--- config.mk ---
export PLATFORM = ihp-sg13g2
export DESIGN_NAME = mem_bus_arbiter
export DESIGN_NICKNAME = d
export VERILOG_FILES = /design/src/rtl/mem_bus_pkg.sv /design/src/rtl/rr_arb2.sv /design/src/rtl/mem_bus_arbiter.sv
export SDC_FILE = /design/constraint.sdc
export NUM_CORES = 1
export LEC_CHECK = 0
export ABC_CLOCK_PERIOD_IN_PS = 1200
export BUFFER_PORTS_ARGS = -buffer_cell sg13g2_buf_2
export CAP_MARGIN = 10
export CORE_MARGIN = 25
export CORE_UTILIZATION = 31
export CTS_CLUSTER_DIAMETER = 200
export DETAILED_ROUTE_END_ITERATION = 6
export GPL_ROUTABILITY_DRIVEN = 0
export PLACE_DENSITY_LB_ADDON = 0.05
export SLEW_MARGIN = 5
export SYNTH_ARGS = -nofsm -noshare
export SYNTH_HDL_FRONTEND = slang
export SYNTH_SLANG_ARGS = --single-unit
export TNS_END_PERCENT = 5
--- constraint.sdc ---
create_clock -name clk -period 1.2 [get_ports clk]
set_clock_uncertainty 0.05 [all_clocks]
set_input_delay 0.06 -clock clk [delete_from_list [all_inputs] [get_ports clk]]
set_output_delay 0.06 -clock clk [all_outputs]
set_load 0.01 [all_outputs]
--- src/rtl/mem_bus_pkg.sv ---
// Shared widths, master indices and read latency for the memory bus arbiter.
package mem_bus_pkg;
  localparam int ADDR_W_DEF = 32;
  localparam int DATA_W_DEF = 32;
  localparam int WEN_W_DEF  = DATA_W_DEF / 8;

  localparam logic MST_CPU = 1'b0;
  localparam logic MST_DMA = 1'b1;

  // Downstream memory returns read data this many cycles after the address.
  localparam int RD_LAT = 1;
endpackage

--- src/rtl/rr_arb2.sv ---
// Two-way round-robin grant; force1 lets master 1 win a tie regardless of history.
// Latency: combinational, 0 cycles.
// Backpressure: a losing requester simply sees no grant and keeps its request up.
module rr_arb2
  import mem_bus_pkg::*;
(
  input  logic [1:0] req,
  input  logic       last_gnt,
  input  logic       force1,
  output logic [1:0] gnt
);

  always_comb begin
    gnt = 2'b00;
    if (req == 2'b11) begin
      if (force1 || last_gnt == MST_CPU) gnt = 2'b10;
      else                               gnt = 2'b01;
    end else begin
      gnt = req;
    end
  end

endmodule

--- src/rtl/mem_bus_arbiter.sv ---
// Shares the memory controller data port between CPU (M0) and DMA (M1) with optional bounded M1 lock.
// Latency: grant is combinational; read data returns with rvalid one cycle after the grant.
// Backpressure: an ungranted master holds its request; no grant means s_wen is forced to zero.
module mem_bus_arbiter
  import mem_bus_pkg::*;
#(
  parameter int ADDR_W   = ADDR_W_DEF,
  parameter int DATA_W   = DATA_W_DEF,
  parameter int WEN_W    = WEN_W_DEF,
  parameter int MAX_LOCK = 8
) (
  input  logic              clk,
  input  logic              rst_n,
  input  logic              m0_req,
  input  logic [ADDR_W-1:0] m0_addr,
  input  logic [DATA_W-1:0] m0_wdata,
  input  logic [WEN_W-1:0]  m0_wen,
  output logic              m0_gnt,
  output logic              m0_rvalid,
  output logic [DATA_W-1:0] m0_rdata,
  input  logic              m1_req,
  input  logic [ADDR_W-1:0] m1_addr,
  input  logic [DATA_W-1:0] m1_wdata,
  input  logic [WEN_W-1:0]  m1_wen,
  input  logic              m1_lock,
  output logic              m1_gnt,
  output logic              m1_rvalid,
  output logic [DATA_W-1:0] m1_rdata,
  output logic [ADDR_W-1:0] s_addr,
  output logic [DATA_W-1:0] s_wdata,
  output logic [WEN_W-1:0]  s_wen,
  input  logic [DATA_W-1:0] s_rdata
);

  localparam int LCW = $clog2(MAX_LOCK + 1);
  localparam logic [LCW-1:0] LOCK_MAX = LCW'(MAX_LOCK);

  logic           last_gnt;
  logic           rd_pend;
  logic           rd_owner;
  logic [LCW-1:0] lock_cnt;
  logic           locked;
  logic [1:0]     arb_gnt;
  logic [1:0]     gnt;

  assign locked = m1_lock && (last_gnt == MST_DMA) && (lock_cnt < LOCK_MAX);

  rr_arb2 u_rr_arb2 (
    .req      ({m1_req, m0_req}),
    .last_gnt (last_gnt),
    .force1   (locked),
    .gnt      (arb_gnt)
  );

  // No grant may escape while reset is held, even if requests are already up.
  assign gnt    = arb_gnt & {2{rst_n}};
  assign m0_gnt = gnt[0];
  assign m1_gnt = gnt[1];

  always_comb begin
    s_addr  = m0_addr;
    s_wdata = m0_wdata;
    s_wen   = '0;
    if (gnt[1]) begin
      s_addr  = m1_addr;
      s_wdata = m1_wdata;
      s_wen   = m1_wen;
    end else if (gnt[0]) begin
      s_wen   = m0_wen;
    end
  end

  always_ff @(posedge clk or negedge rst_n) begin
    if (!rst_n) begin
      last_gnt <= MST_DMA;
      rd_pend  <= 1'b0;
      rd_owner <= MST_CPU;
      lock_cnt <= '0;
    end else begin
      if (gnt != 2'b00) begin
        last_gnt <= gnt[1];
        rd_owner <= gnt[1];
        rd_pend  <= (s_wen == '0);
      end else begin
        rd_pend  <= 1'b0;
      end
      // Count only M1 grants that actually starve a waiting M0.
      if (gnt[0] || !m1_lock)
        lock_cnt <= '0;
      else if (gnt[1] && m0_req && lock_cnt != LOCK_MAX)
        lock_cnt <= lock_cnt + 1'b1;
    end
  end

  assign m0_rvalid = rd_pend && (rd_owner == MST_CPU);
  assign m1_rvalid = rd_pend && (rd_owner == MST_DMA);
  assign m0_rdata  = s_rdata;
  assign m1_rdata  = s_rdata;

endmodule

==> impl_metrics.csv <==
group,metric,value,unit
grt,grt_max_degree,9,
finish,n_antenna_cell,0,
synth,ys_warn_count,1,
synth,avgSynthCellArea,14.3,um^2
clock_network,cts_sinks,7,
timing,worstMarginPinSlew,240,ps
timing,worst_slack,25.7,ps
timing,rsz0062_at_grt,"true",
setup_path,crit_required,1090,ps
floorplanning,rows,24,
power_and_ir_drop,intPower,813,uW
power_and_ir_drop,powerDensity,252,nW/um^2
finish,drive_above_1_share,65.5,%
placement,dpl.hpwl,12.5,mm
clock_network,cts_buffer_depth,2,
placement,dpl_worst_slack,91.9,ps
finish,area_growth_syn_to_layout,56.8,%
routing,dr_wl_metal4,140,um
grt,grt_pass1_vias,2131,
routing,drtIter0Drc,64,
synth,yosysTopAreaCell,"mux2_1",
setup_path,arrival,1060,ps
setup_path,cp-end-kind,"primary output",
setup_path,critPathMaxFanout,8,
synth,yosysSeqAreaShare,12.2,%
routing,wl_metal3,6.65,mm
routing,viasPerCell,5.05,
clock_network,hold_buffers,0,
floorplanning,tapCellCount,0,
placement,postPlaceCellArea,4070,um^2
timing,setup_viol_count_final,0,
setup_path,critical_path.startpoint_type,"flop",
synth,synth_most_common_cell,"mux2_1",
routing,dr.pass1.iters,2,
routing,ant_nets,0,
clock_network,cts_tree,"done",
routing,highest_layer,"Metal4",
hold_path,hold_class,"primary input to flop",
timing,max_freq,852,MHz
synth,ys_top_cells_by_count,"mux2_1, buf_1, nand2_1",
synth,syn-num-nets,370,
floorplanning,die_area,21100,um^2
routing,wl_metal2,6.92,mm
synth,syn_area,2810,um^2
grt,grt_use_total,8.21,%
power_and_ir_drop,p_clk_share,13.6,%
hold_path,hold_depth,2,
routing,vias,1827,
floorplanning,start_util,32.8,%
timing,hold-worst-slack,27.9,ps
power_and_ir_drop,pwr-share-comb,56.3,%
timing,hold_viol_final,0,
placement,io_buffers,212,
timing,fin_crit_sh,97.9,%
synth,synth_area_leaders,"mux2_1, buf_1, dfrbpq_1",
setup_path,reg2regPathDepth,5,
run,max-cap-violations,0,
synth,synth_top_area_share,41.9,%
routing,avgRoutedWirePerCell,37.9,um
clock_network,htree_levels,1,
timing,max-slew-margin-rel,90.4,%
finish,nFillCells,518,
grt,antenna_found_initial,0,
setup_path,path_class,"flop to primary output",
power_and_ir_drop,ir_worst_vdd,2.83,mV
power_and_ir_drop,total_leakage_power,0.301,uW
power_and_ir_drop,p_sw,300,uW
finish,final_area,4410,um^2
routing,drc,0,
clock_network,cts_buffers,3,
floorplanning,core_region_area,8580,um^2
clock_network,clk_transition_reported_paths,40,ps
finish,nets,536,
power_and_ir_drop,swShare,27.0,%
synth,synthDistinctLibCells,23,
routing,drt_wl_total,13.7,mm
timing,layout_min_cycle_time,1170,ps
finish,utilization,51.4,%
timing,drv_fanout,0,
synth,ys_ff_latch,7,
grt,overflow,0,
clock_network,clockRootBuffer,"buf_4",
clock_network,clk_latency,160,ps
power_and_ir_drop,seqPwrFrac,30.2,%
synth,yosys_most_used_dff,"dfrbpq_1",
floorplanning,die_w,145,um
grt,grt_pass1_wl,18.1,mm
outcome,status,"finished, final reports clean",
floorplanning,die_h,145,um
synth,syn_inst,197,
timing,drv_slew,0,
floorplanning,io_pins,309,
[sequential cells by signal, indices dropped and copies added (netlist names)]
name	count
rd_owner	1
lock_cnt	4
rd_pend	1
last_gnt	1
[per-stage QoR]
stage          setup TNS (ps)  instances  power, uW
2_1_floorplan               0        197        696
6_report                    0        362       1110
5_1_grt                 -2380        362       1180
3_5_place_dp                0        352        909
3_3_place_gp                0        352        909
4_1_cts                -0.783        362       1110
[metal layers]
metal	GRT usage, %	vias to the layer above
Metal1	-	944
Metal2	18.3	846
Metal3	14.6	37
Metal4	0.320	0
Metal5	0	-
[power by group through the flow]
stage | combinational [uW] | sequential [uW] | clock (uW)
5_1_grt | 669 | 337 | 171
2_1_floorplan | 359 | 337 | 0
6_report | 626 | 336 | 151
3_5_place_dp | 570 | 339 | 0
4_1_cts | 613 | 336 | 157
3_3_place_gp | 571 | 339 | 0
[path summary, 6_finish.rpt]
path / start / endpoint / slack [ps]
max: lock_cnt[3]$_DFFE_PN0P_ / s_wdata[20] / 30
min: m1_lock / lock_cnt[1]$_DFFE_PN0P_ / 30
max reg2reg: last_gnt$_DFFE_PN1P_ / rd_pend$_DFF_PN0_ / 270
min reg2reg: rd_owner$_DFFE_PN0P_ / rd_owner$_DFFE_PN0P_ / 270
max in group asynchronous: rst_n / lock_cnt[2]$_DFFE_PN0P_ / 870
min in group asynchronous: rst_n / lock_cnt[1]$_DFFE_PN0P_ / 60
[worst max-delay path, stage by stage (launching register included)]
cell      delay (ps)
dfrbpq_2         190
nand2b_1          90
a21oi_2          150
buf_8            130
buf_8             90
mux2_1           150
buf_2            100
[cell usage in the layout, fill, tap and decap left out, types with 2 or more instances in the layout]
master	n
buf_8	12
nor2b_1	4
buf_4	3
buf_16	2
mux2_1	65
nor3_1	2
a21o_1	2
inv_1	7
o21ai_1	9
nand4_1	2
dfrbpq_1	6
buf_2	215
a21oi_1	3
nand2_1	10
buf_1	4
and2_1	5
or4_1	2
[what timing repair did]
item | CTS | global route
setup buffers | 6 | 0
endpoints found under the setup margin | 61 | 68
resized for setup | 25 | 7
pin swaps | 1 | 2
[cell families (layout without fill, tap and decap cells)]
| logic type | Yosys count | after routing | share of synthesized area (%) |
|---|---|---|---|
| compound gates | 16 | 16 | 5.81 |
| buf+inv | 79 | 244 | 30.2 |
| flops | 7 | 7 | 12.2 |
| mux | 65 | 65 | 41.9 |
| simple gates | 30 | 30 | 9.87 |
[layout make-up]
cell class	count	area (um^2)	area share, %
clock buffers	3	43.5	0.987
clock inverters	1	5.44	0.123
inverters	7	43.5	0.987
multi-input cells	111	1620	36.7
flip-flops and latches	7	345	7.82
repair buffers	233	2350	53.4
Note: power is estimated with default switching activity, not from simulation.
